===== src/rtl/regfile_writeback.sv =====
// regfile_writeback: arbitrates the register file's single write port between
// the single-cycle ALU path (priority, no backpressure) and the buffered
// long-latency memory/divide path. A head entry that keeps losing to the ALU
// eventually raises alu_stall so the buffered result can drain.
// Optional macro WB_PERF_COUNTERS_EN adds stall_cycles / mem_block_cycles.
module regfile_writeback #(
   parameter int DATA_WIDTH    = 32,
   parameter int NUM_REGISTERS = 32,
   parameter int FIFO_DEPTH    = 2,
   parameter int STARVE_LIMIT  = 4
) (
   input  logic                             clk,
   input  logic                             rst_n,
   input  logic                             alu_valid,
   input  logic [$clog2(NUM_REGISTERS)-1:0] alu_rd,
   input  logic [DATA_WIDTH-1:0]            alu_data,
   output logic                             alu_stall,
   input  logic                             mem_valid,
   output logic                             mem_ready,
   input  logic [$clog2(NUM_REGISTERS)-1:0] mem_rd,
   input  logic [DATA_WIDTH-1:0]            mem_data,
   output logic                             wb_write,
   output logic [$clog2(NUM_REGISTERS)-1:0] wb_reg,
   output logic [DATA_WIDTH-1:0]            wb_data,
   output logic [$clog2(FIFO_DEPTH):0]      fifo_count
`ifdef WB_PERF_COUNTERS_EN
   ,
   output logic [31:0]                      stall_cycles,
   output logic [31:0]                      mem_block_cycles
`endif
);

   localparam int IDX_W = $clog2(NUM_REGISTERS);
   localparam int PTR_W = $clog2(FIFO_DEPTH);
   localparam int CNT_W = PTR_W + 1;
   localparam int STV_W = $clog2(STARVE_LIMIT + 1);

   logic [IDX_W-1:0]      slot_rd   [FIFO_DEPTH];
   logic [DATA_WIDTH-1:0] slot_data [FIFO_DEPTH];

   logic [PTR_W-1:0]      head_q, head_d, tail_q, tail_d;
   logic [CNT_W-1:0]      count_q, count_d;
   logic [STV_W-1:0]      starve_q, starve_d;
   logic                  stall_q, stall_d;
   logic                  wb_write_q, wb_write_d;
   logic [IDX_W-1:0]      wb_reg_q, wb_reg_d;
   logic [DATA_WIDTH-1:0] wb_data_q, wb_data_d;

   logic                  fifo_full, fifo_nonempty, push, pop, issue;
   logic [IDX_W-1:0]      issue_rd;
   logic [DATA_WIDTH-1:0] issue_data;

   // Occupancy is taken from the start of the cycle: a full FIFO refuses a
   // push even when it pops in the same cycle, and a fresh entry is not
   // visible to the arbiter until the next cycle.
   assign fifo_full     = (count_q == CNT_W'(FIFO_DEPTH));
   assign fifo_nonempty = (count_q != '0);
   assign mem_ready     = !fifo_full;
   assign push          = mem_valid && !fifo_full;

   // Buffer slots: each entry captures the offered result when the tail points at it.
   for (genvar gi = 0; gi < FIFO_DEPTH; gi++) begin : g_entry
      logic [IDX_W-1:0]      rd_q;
      logic [DATA_WIDTH-1:0] data_q;

      // Write this slot on an accepted push targeting it.
      always_ff @(posedge clk) begin
         if (push && (tail_q == PTR_W'(gi))) begin
            rd_q   <= mem_rd;
            data_q <= mem_data;
         end
      end

      assign slot_rd[gi]   = rd_q;
      assign slot_data[gi] = data_q;
   end

   // Arbitration: starved head first, then ALU, then any buffered result.
   always_comb begin
      pop        = 1'b0;
      issue      = 1'b0;
      issue_rd   = '0;
      issue_data = '0;
      if (stall_q && fifo_nonempty) begin
         pop        = 1'b1;
         issue      = 1'b1;
         issue_rd   = slot_rd[head_q];
         issue_data = slot_data[head_q];
      end else if (alu_valid) begin
         issue      = 1'b1;
         issue_rd   = alu_rd;
         issue_data = alu_data;
      end else if (fifo_nonempty) begin
         pop        = 1'b1;
         issue      = 1'b1;
         issue_rd   = slot_rd[head_q];
         issue_data = slot_data[head_q];
      end
   end

   // Next-state: writeback port, FIFO pointers/count, starvation and stall.
   always_comb begin
      // x0 is never written; an issue to it just consumes the source.
      wb_write_d = issue && (issue_rd != '0);
      wb_reg_d   = wb_reg_q;
      wb_data_d  = wb_data_q;
      if (wb_write_d) begin
         wb_reg_d  = issue_rd;
         wb_data_d = issue_data;
      end

      head_d  = pop  ? head_q + PTR_W'(1) : head_q;
      tail_d  = push ? tail_q + PTR_W'(1) : tail_q;
      count_d = count_q;
      if (push && !pop) begin
         count_d = count_q + CNT_W'(1);
      end else if (pop && !push) begin
         count_d = count_q - CNT_W'(1);
      end

      starve_d = '0;
      if (fifo_nonempty && !pop) begin
         starve_d = (starve_q == STV_W'(STARVE_LIMIT)) ? starve_q : starve_q + STV_W'(1);
      end

      // Raise the stall as the counter hits the limit; hold it until the head drains.
      stall_d = !pop && (stall_q || (starve_d == STV_W'(STARVE_LIMIT)));
   end

   // Control and writeback registers with asynchronous clear.
   always_ff @(posedge clk or negedge rst_n) begin
      if (!rst_n) begin
         head_q     <= '0;
         tail_q     <= '0;
         count_q    <= '0;
         starve_q   <= '0;
         stall_q    <= 1'b0;
         wb_write_q <= 1'b0;
         wb_reg_q   <= '0;
         wb_data_q  <= '0;
      end else begin
         head_q     <= head_d;
         tail_q     <= tail_d;
         count_q    <= count_d;
         starve_q   <= starve_d;
         stall_q    <= stall_d;
         wb_write_q <= wb_write_d;
         wb_reg_q   <= wb_reg_d;
         wb_data_q  <= wb_data_d;
      end
   end

   assign alu_stall  = stall_q;
   assign wb_write   = wb_write_q;
   assign wb_reg     = wb_reg_q;
   assign wb_data    = wb_data_q;
   assign fifo_count = count_q;

`ifdef WB_PERF_COUNTERS_EN
   logic [31:0] stall_cycles_q, stall_cycles_d;
   logic [31:0] mem_block_cycles_q, mem_block_cycles_d;

   // Free-running event counters; they wrap naturally at 2^32.
   always_comb begin
      stall_cycles_d     = stall_cycles_q + (stall_q ? 32'd1 : 32'd0);
      mem_block_cycles_d = mem_block_cycles_q + ((mem_valid && fifo_full) ? 32'd1 : 32'd0);
   end

   // Performance counter registers.
   always_ff @(posedge clk or negedge rst_n) begin
      if (!rst_n) begin
         stall_cycles_q     <= '0;
         mem_block_cycles_q <= '0;
      end else begin
         stall_cycles_q     <= stall_cycles_d;
         mem_block_cycles_q <= mem_block_cycles_d;
      end
   end

   assign stall_cycles     = stall_cycles_q;
   assign mem_block_cycles = mem_block_cycles_q;
`endif

endmodule


===== config.mk =====
export PLATFORM = asap7
export DESIGN_NAME = regfile_writeback
export DESIGN_NICKNAME = d
export VERILOG_FILES = /design/src/rtl/regfile_writeback.sv
export SDC_FILE = /design/constraint.sdc
export NUM_CORES = 1
export LEC_CHECK = 0
export ABC_CLOCK_PERIOD_IN_PS = 695
export BUFFER_PORTS_ARGS = -buffer_cell BUFx3_ASAP7_75t_R
export CORE_MARGIN = 1.5
export CORE_UTILIZATION = 55
export CORNER = TC
export CTS_CLUSTER_DIAMETER = 30
export DETAILED_ROUTE_END_ITERATION = 8
export HOLD_SLACK_MARGIN = 5.0
export PLACE_DENSITY = 0.8
export SYNTH_ARGS = -nofsm -noshare
export SYNTH_HDL_FRONTEND = slang
export SYNTH_SLANG_ARGS = --single-unit

===== constraint.sdc =====
# times in ps, capacitances in fF
create_clock -name clk -period 695 [get_ports clk]
set_input_delay 69.5 -clock clk [delete_from_list [all_inputs] [get_ports clk]]
set_output_delay 69.5 -clock clk [all_outputs]
set_load 1 [all_outputs]

==> tab_implementation.tex, run 1 <==
\begin{tabular}{lr}
\hline
Metric & Value \\
\hline
\multicolumn{2}{l}{\textbf{Finish}} \\
Number of nets in the layout & roughly 850 \\
Number of antenna diodes & 0 \\
Number of flip-flops in the largest register & 64 \\
Most flops, register & g\_entry.data\_q \\
Post-layout utilization of the core & 0.694 \\
Count of placed standard cells in the final layout, fillers left out & roughly 870 \\
Area growth, synth to finish & 23.8\% \\
Final non-filler cell area & about 100 um\^{}2 \\
Fraction of layout cells with a size suffix above 1 & 0.349 \\
\multicolumn{2}{l}{\textbf{Clocking}} \\
Sink Count & 120 \\
Clock tree from TritonCTS & done \\
Reg clk slew, reported paths & between 10 and 15 ps \\
Clock root buffer & BUFx4\_ASAP7\_75t\_R \\
Total CTS buffers & 17 \\
Clk Latency, worst-skew pair & about 84 ps \\
Number of buffers between clock root and the deepest sink & 2 \\
Maximum level of the CTS H-tree & 4 \\
\multicolumn{2}{l}{\textbf{Logic synthesis}} \\
Synth Flop Type & DFFHQNx1\_ASAP7\_75t\_R \\
Mean instance size in the synthesized netlist & around 0.14 um\^{}2 \\
Flop and latch count out of synthesis & 120 \\
Portion of synthesized cell area occupied by the leading cell type & 0.270 \\
Number of warnings issued by yosys & 1 \\
Synth async-reset ratio & 0.383 \\
Most frequent cell after synthesis & AO21x1\_ASAP7\_75t\_R \\
Synthesized area & about 80 um\^{}2 \\
Post-synthesis cell count & just under 600 \\
Largest cells by area after synthesis & DFFHQNx1\_ASAP7\_75t\_R 27\%, DFFASRHQNx1\_ASAP7\_75t\_R 22\%, AO21x1\_ASAP7\_75t\_R 10\%, NOR2x1\_ASAP7\_75t\_R 6.1\%, NAND2x1\_ASAP7\_75t\_R 5.6\% \\
Most common library cells after synthesis & 92 x AO21x1\_ASAP7\_75t\_R, 74 x DFFHQNx1\_ASAP7\_75t\_R, 64 x INVx1\_ASAP7\_75t\_R, 56 x NOR2x1\_ASAP7\_75t\_R, 51 x NAND2x1\_ASAP7\_75t\_R \\
Sequential share of the synthesized area & 0.488 \\
Synth cell types & 30 \\
Largest area contributor in the netlist & DFFHQNx1\_ASAP7\_75t\_R \\
\multicolumn{2}{l}{\textbf{Critical path}} \\
CP max FO & 37 \\
Critical path data required time & 774 ps \\
Kind of launch point of the worst setup path & register \\
Signal arrival time at the worst endpoint & $\sim$570 ps \\
Sort of element at the end of the critical path & register \\
Kind of critical path & reg2reg \\
\multicolumn{2}{l}{\textbf{GRT}} \\
Maximum number of pins on one net before global-route repair & 47 \\
Wire length of the first global-routing pass & around 2600 um \\
Total gr overflow & 0 \\
Overall fraction of global-route tracks in use & 0.0894 \\
Vias in the first global route & about 5,400 \\
\multicolumn{2}{l}{\textbf{Detailed routing}} \\
M4 layer wire length in the routed design & around 180 um \\
Wire length the detailed router placed on M2 & 609 um \\
Post-detailed-route via-to-cell ratio & between 6 and 7 \\
Antenna viol nets, final & 0 \\
Routed Wire Length & $\sim$1600 um \\
Number of optimization iterations in the first detailed-route pass & 4 \\
Final routed wire length divided by cell count & roughly 1.9 um \\
Total number of vias & approximately 6,000 \\
DRC violation count after routing & 0 \\
1st-iter DRT viols & 82 \\
M3 routed wirelength & about 760 um \\
\multicolumn{2}{l}{\textbf{STA}} \\
Max Clock Skew & 5.96 ps \\
Transition time of the tightest slew-check pin & about 180 ps \\
Highest attainable clock frequency & approximately 2000 MHz \\
Final worst setup slack & a little over 200 ps \\
Setup repair after global routing missed its margin & false \\
Period utilisation layout & 0.703 \\
Max Slew Vio Count & 0 \\
Final hold violations & 0 \\
Worst max-slew margin expressed relative to the limit & 0.450 \\
Setup Viol. Count Final & 0 \\
Total Negative Setup Slacks & 0 ps \\
Shortest period the worst path allows & 489 ps \\
Worst hold slack & roughly 9.6 ps \\
\multicolumn{2}{l}{\textbf{Placed design}} \\
Final estimated routing congestion in global placement & roughly 0.55 \\
Number of placed instances with taps included & 802 \\
Post-detailed-placement half-perimeter wirelength & $\sim$1200 um \\
Port Buf Inserts & approximately 120 \\
Dpl cell area & between 90 and 100 um\^{}2 \\
Setup WS pre-CTS & roughly 220 ps \\
\multicolumn{2}{l}{\textbf{Die}} \\
Num rows & 44 \\
CORE AREA & around 140 um\^{}2 \\
Total die area & approximately 230 um\^{}2 \\
Horizontal extent of the die & around 15 um \\
Height of the die & around 15 um \\
Effective utilization at floorplan & 0.561 \\
Number of placed I/O pins & between 100 and 150 \\
\multicolumn{2}{l}{\textbf{Power}} \\
Cell Pwr Density & about 12,000 nW/um\^{}2 \\
Cell internal power dissipation & between 700 and 800 uW \\
Part of the power in registers & 0.394 \\
Portion of total power attributed to the clock network & 0.184 \\
Switching pwr & $\sim$370 uW \\
Overall power consumption & approximately 1.1 mW \\
Largest vdd supply drop & roughly 2.6 mV \\
Switching share of power & 0.328 \\
Combinational cell fraction of total power & 0.423 \\
P\_leak & $\sim$75 nW \\
\multicolumn{2}{l}{\textbf{Run status}} \\
Status & finished, final reports clean \\
\multicolumn{2}{l}{\textbf{Min path}} \\
Path category of the worst min-delay check & in2reg \\
\multicolumn{2}{l}{\textbf{Run}} \\
Max-cap viol count & 0 \\
\hline
\end{tabular}
[worst max-delay path, cell delays in order (launching register included)]
cell                     delay [ps]
DFFASRHQNx1_ASAP7_75t_R          76
NAND2x1_ASAP7_75t_R              23
AOI21x1_ASAP7_75t_R              67
BUFx3_ASAP7_75t_R                54
AO22x2_ASAP7_75t_R               73
NOR2x2_ASAP7_75t_R               91
AO222x2_ASAP7_75t_R              68
[power by group through the flow]
| stage | combinational (mW) | sequential, mW | clock, mW |
|---|---|---|---|
| final | 0.483 | 0.449 | 0.210 |
| after global routing | 0.509 | 0.455 | 0.218 |
| after floorplan | 0.403 | 0.444 | 0 |
| after global placement | 0.473 | 0.453 | 0 |
| after detailed placement | 0.479 | 0.455 | 0 |
| after CTS | 0.481 | 0.450 | 0.211 |
[cells in the final DEF (no fill, tap or decap), types with 3 or more instances in the layout]
cell	instances
BUFx3_ASAP7_75t_R	124
AO21x1_ASAP7_75t_R	92
DFFHQNx1_ASAP7_75t_R	74
INVx1_ASAP7_75t_R	64
NOR2x1_ASAP7_75t_R	56
NAND2x1_ASAP7_75t_R	51
DFFASRHQNx1_ASAP7_75t_R	46
TIEHIx1_ASAP7_75t_R	46
BUFx2_ASAP7_75t_R	39
OA21x2_ASAP7_75t_R	36
OR3x1_ASAP7_75t_R	32
AND3x1_ASAP7_75t_R	21
OA211x2_ASAP7_75t_R	20
BUFx10_ASAP7_75t_R	16
AO32x1_ASAP7_75t_R	14
BUFx4f_ASAP7_75t_R	9
AND2x2_ASAP7_75t_R	8
AOI21x1_ASAP7_75t_R	7
XNOR2x2_ASAP7_75t_R	6
AO222x2_ASAP7_75t_R	4
INVx2_ASAP7_75t_R	3
[path summary, 6_finish.rpt]
path                                    start                     to  slack, ps  cells after the start
worst max-delay path            fifo_count[0]              wb_reg[4]        206                      6
worst min-delay path             mem_data[26]  g_entry[0].data_q[26]         10                      2
worst max register to register  fifo_count[0]              wb_reg[4]        206                      6
worst min register to register      wb_reg[1]              wb_reg[1]         58                      1
max in group asynchronous               rst_n            wb_data[21]        633                      2
min in group asynchronous               rst_n            wb_data[26]         19                      2
[area by class of cell]
type | count | area [um^2]
fillers | 716 | 43.5
flip-flops and latches | 120 | 39.0
multi-input cells | 357 | 34.1
repair buffers | 158 | 13.3
clock buffers | 31 | 4.78
inverters | 67 | 2.97
well taps | 88 | 2.57
tie cells | 46 | 2.01
clock inverters | 1 | 0.0729
[layer usage]
layer	global-route usage	up-vias	part of all wire
M5	0.0388	0	0.053
M7	0	-	0
M2	0.200	3082	0.37
M1	-	2275	-
M4	0.0327	94	0.11
M6	0	0	0
M3	0.168	392	0.46
[logic make-up after synthesis]
logic type	share of synthesized area
AO/OA/AOI/OAI	0.222
flip-flops	0.488
AND/OR/NAND/NOR	0.192
buffers and inverters	0.0838
XOR/XNOR	0.0141
other	0.000547
[what timing repair did]
action / CTS / global route
setup buffers: 0 / 0
hold endpoints to repair: 1 / 54
hold buffers: 1 / 33
gates resized for setup: 0 / 0
No activity file was read; power rests on OpenSTA's default activity.
==> run 2, diff against run 1 <==
- ABC_CLOCK_PERIOD_IN_PS: 695 -> 470
- clock period: 695 -> 470 ps (I/O delays scaled with it)
==> run 2 against run 1 <==
Against the previous run:
- global-route usage increased by 0.78 points
- highest routed layer unchanged
- non-clock buffer count increased by 84
- routed wire length increased by 9.6%
- first-iteration DRC count increased by 65%
- design area increased by 6.3%
==> tab_implementation.tex, run 2 (synthesis results as in run 1) <==
\begin{tabular}{lr}
\hline
Metric & Value \\
\hline
\multicolumn{2}{l}{\textbf{Critical path}} \\
Kind of launch point of the worst setup path & register \\
Cell family contributing the most delay on the critical path & buffers and inverters \\
Cell with the biggest individual delay on the critical path & INVx2\_ASAP7\_75t\_R \\
Sort of element at the end of the critical path & register \\
Signal arrival time at the worst endpoint & about 430 ps \\
Cell-by-cell trace of the critical path & BUFx6f > INVx2 > AOI21x1 > AO22x2 > NOR2x2 > OA21x2 \\
Number of buffer and inverter stages on the critical path & 2 \\
Register-to-register setup slack & slightly above 100 ps \\
CP max FO & 39 \\
Delay of the slowest critical-path stage & 65 ps \\
Kind of critical path & reg2reg \\
Critical path data required time & approximately 530 ps \\
\multicolumn{2}{l}{\textbf{Clocking}} \\
Clock root buffer & BUFx4\_ASAP7\_75t\_R \\
Maximum level of the CTS H-tree & 4 \\
Number of buffers between clock root and the deepest sink & 2 \\
Clk Latency, worst-skew pair & just over 80 ps \\
Total CTS buffers & 17 \\
Sink Count & 120 \\
Clock tree from TritonCTS & done \\
Reg clk slew, reported paths & about 14 ps \\
Total setup buffers inserted after CTS & 0 \\
\multicolumn{2}{l}{\textbf{Detailed routing}} \\
Final routed wire length divided by cell count & $\sim$1.9 um \\
Antenna viol nets, final & 0 \\
1st-iter DRT viols & $\sim$140 \\
Number of optimization iterations in the first detailed-route pass & 4 \\
Post-detailed-route via-to-cell ratio & 6.62 \\
Total number of vias & 6,295 \\
M4 layer wire length in the routed design & a little under 200 um \\
Wire length the detailed router placed on M2 & 645 um \\
DRC violation count after routing & 0 \\
Highest Signal Layer & M5 \\
Routed Wire Length & between 1500 and 2000 um \\
M3 routed wirelength & roughly 860 um \\
\multicolumn{2}{l}{\textbf{GRT}} \\
Total gr overflow & 0 \\
Wire length of the first global-routing pass & between 2000 and 3000 um \\
Overall fraction of global-route tracks in use & 0.0972 \\
Maximum number of pins on one net before global-route repair & 47 \\
Vias in the first global route & $\sim$6,000 \\
\multicolumn{2}{l}{\textbf{Finish}} \\
Commonest cells after routing, fill and taps aside & 125 x BUFx3\_ASAP7\_75t\_R, 121 x BUFx2\_ASAP7\_75t\_R, 92 x AO21x1\_ASAP7\_75t\_R, 74 x DFFHQNx1\_ASAP7\_75t\_R, 64 x INVx1\_ASAP7\_75t\_R \\
Fill cell total of the finished layout & between 600 and 700 \\
Number of antenna diodes & 0 \\
Number of flip-flops in the largest register & 64 \\
Area growth, synth to finish & 31.6\% \\
Most flops, register & g\_entry.data\_q \\
Most frequent standard cell in the layout excluding fill and tap cells & BUFx3\_ASAP7\_75t\_R \\
Number of nets in the layout & 929 \\
Fraction of layout cells with a size suffix above 1 & 0.411 \\
\multicolumn{2}{l}{\textbf{Power}} \\
Portion of total power attributed to the clock network & 0.179 \\
Cell internal power dissipation & 1.14 mW \\
Largest vdd supply drop & approximately 4.1 mV \\
Part of the power in registers & 0.386 \\
P\_leak & 81.5 nW \\
Switching pwr & $\sim$560 uW \\
Cell Pwr Density & between 15,000 and 20,000 nW/um\^{}2 \\
Overall power consumption & around 1.7 mW \\
Switching share of power & 0.331 \\
Combinational cell fraction of total power & 0.435 \\
\multicolumn{2}{l}{\textbf{Die}} \\
Effective utilization at floorplan & 0.561 \\
Num rows & 44 \\
Horizontal extent of the die & approximately 15 um \\
Total die area & roughly 230 um\^{}2 \\
CORE AREA & roughly 140 um\^{}2 \\
Number of placed I/O pins & 120 \\
Height of the die & roughly 15 um \\
\multicolumn{2}{l}{\textbf{STA}} \\
Final hold violations & 0 \\
Setup Viol. Count Final & 0 \\
Transition time of the tightest slew-check pin & 178 ps \\
Shortest period the worst path allows & about 370 ps \\
Setup repair after global routing missed its margin & false \\
Worst max-slew margin expressed relative to the limit & 0.444 \\
Highest attainable clock frequency & approximately 2700 MHz \\
Max Clock Skew & 4.86 ps \\
Max Slew Vio Count & 0 \\
Period utilisation layout & 0.784 \\
Total Negative Setup Slacks & 0 ps \\
\multicolumn{2}{l}{\textbf{Placed design}} \\
Final estimated routing congestion in global placement & approximately 0.53 \\
Port Buf Inserts & between 100 and 150 \\
Post-detailed-placement half-perimeter wirelength & 1180 um \\
\multicolumn{2}{l}{\textbf{Run}} \\
Max-cap viol count & 0 \\
\multicolumn{2}{l}{\textbf{Min path}} \\
Path category of the worst min-delay check & in2async \\
\multicolumn{2}{l}{\textbf{Run status}} \\
Status & finished, final reports clean \\
\hline
\end{tabular}
[run 2: cell count changes in the layout (fill, tap and decap cells not counted)]
cell	before	now
BUFx2_ASAP7_75t_R	39	121
INVx3_ASAP7_75t_R	1	2
BUFx4f_ASAP7_75t_R	9	4
BUFx3_ASAP7_75t_R	124	125
BUFx6f_ASAP7_75t_R	0	1
BUFx4_ASAP7_75t_R	1	2
BUFx10_ASAP7_75t_R	16	18
[run 2: power by group through the flow]
| stage | logic (mW) | registers [mW] | clock network, mW |
|---|---|---|---|
| 2_1_floorplan | 0.596 | 0.657 | 0 |
| 3_3_place_gp | 0.711 | 0.664 | 0 |
| 3_5_place_dp | 0.722 | 0.667 | 0 |
| 4_1_cts | 0.742 | 0.659 | 0.307 |
| 5_1_grt | 0.778 | 0.667 | 0.319 |
| 6_report | 0.742 | 0.659 | 0.306 |
[run 2: layout make-up]
class | instances | area [um^2] | share of cell area
inverter | 67 | 2.97 | 0.0283
clock inverter | 2 | 0.146 | 0.00139
multi-input combinational | 357 | 34.1 | 0.325
tie | 46 | 2.01 | 0.0191
clock buffer | 29 | 4.58 | 0.0436
timing repair buffer | 242 | 19.7 | 0.187
sequential | 120 | 39.0 | 0.371
tap | 88 | 2.57 | 0.0244
[run 2: through the flow]
stage                     cell area, um^2  cells  hold WS, ps  setup WS (ps)  utilization
after floorplan                      81.9    631         25.8            199            -
after global placement               92.0    805         57.0            115        0.646
after detailed placement             92.0    805         57.2            108        0.646
after CTS                             105    948         5.20            108        0.736
after global routing                  105    951         6.16           92.2        0.738
final                                 105    951         7.46            102        0.738
[run 2: worst paths after layout]
check / start / endpoint / depth (start not counted)
worst min register to register: wb_reg[1] / wb_reg[1] / 1
worst min-delay path: rst_n / wb_data[2] / 4
max in group asynchronous: rst_n / wb_data[9] / 5
min in group clk: alu_rd[3] / wb_reg[3] / 3
worst max-delay path: head_q / wb_data[20] / 6
worst max register to register: head_q / wb_data[20] / 6
[run 2: per-layer routing]
| metal | track usage | vias up |
|---|---|---|
| M7 | 0 | - |
| M6 | 0 | 0 |
| M5 | 0.0426 | 0 |
| M4 | 0.0277 | 82 |
| M3 | 0.191 | 484 |
| M2 | 0.215 | 3287 |
| M1 | - | 2442 |
[run 2: repair_timing]
action	CTS	global route
hold endpoints to repair	154	3
resized for setup	0	0
hold buffers	112	3
[run 2: worst register-to-register path, delay by kind of cell (launching register included)]
family	cells	stage delay (ps)
compound gates	3	111
buf+inv	2	113
flops	1	64
simple gates	1	61
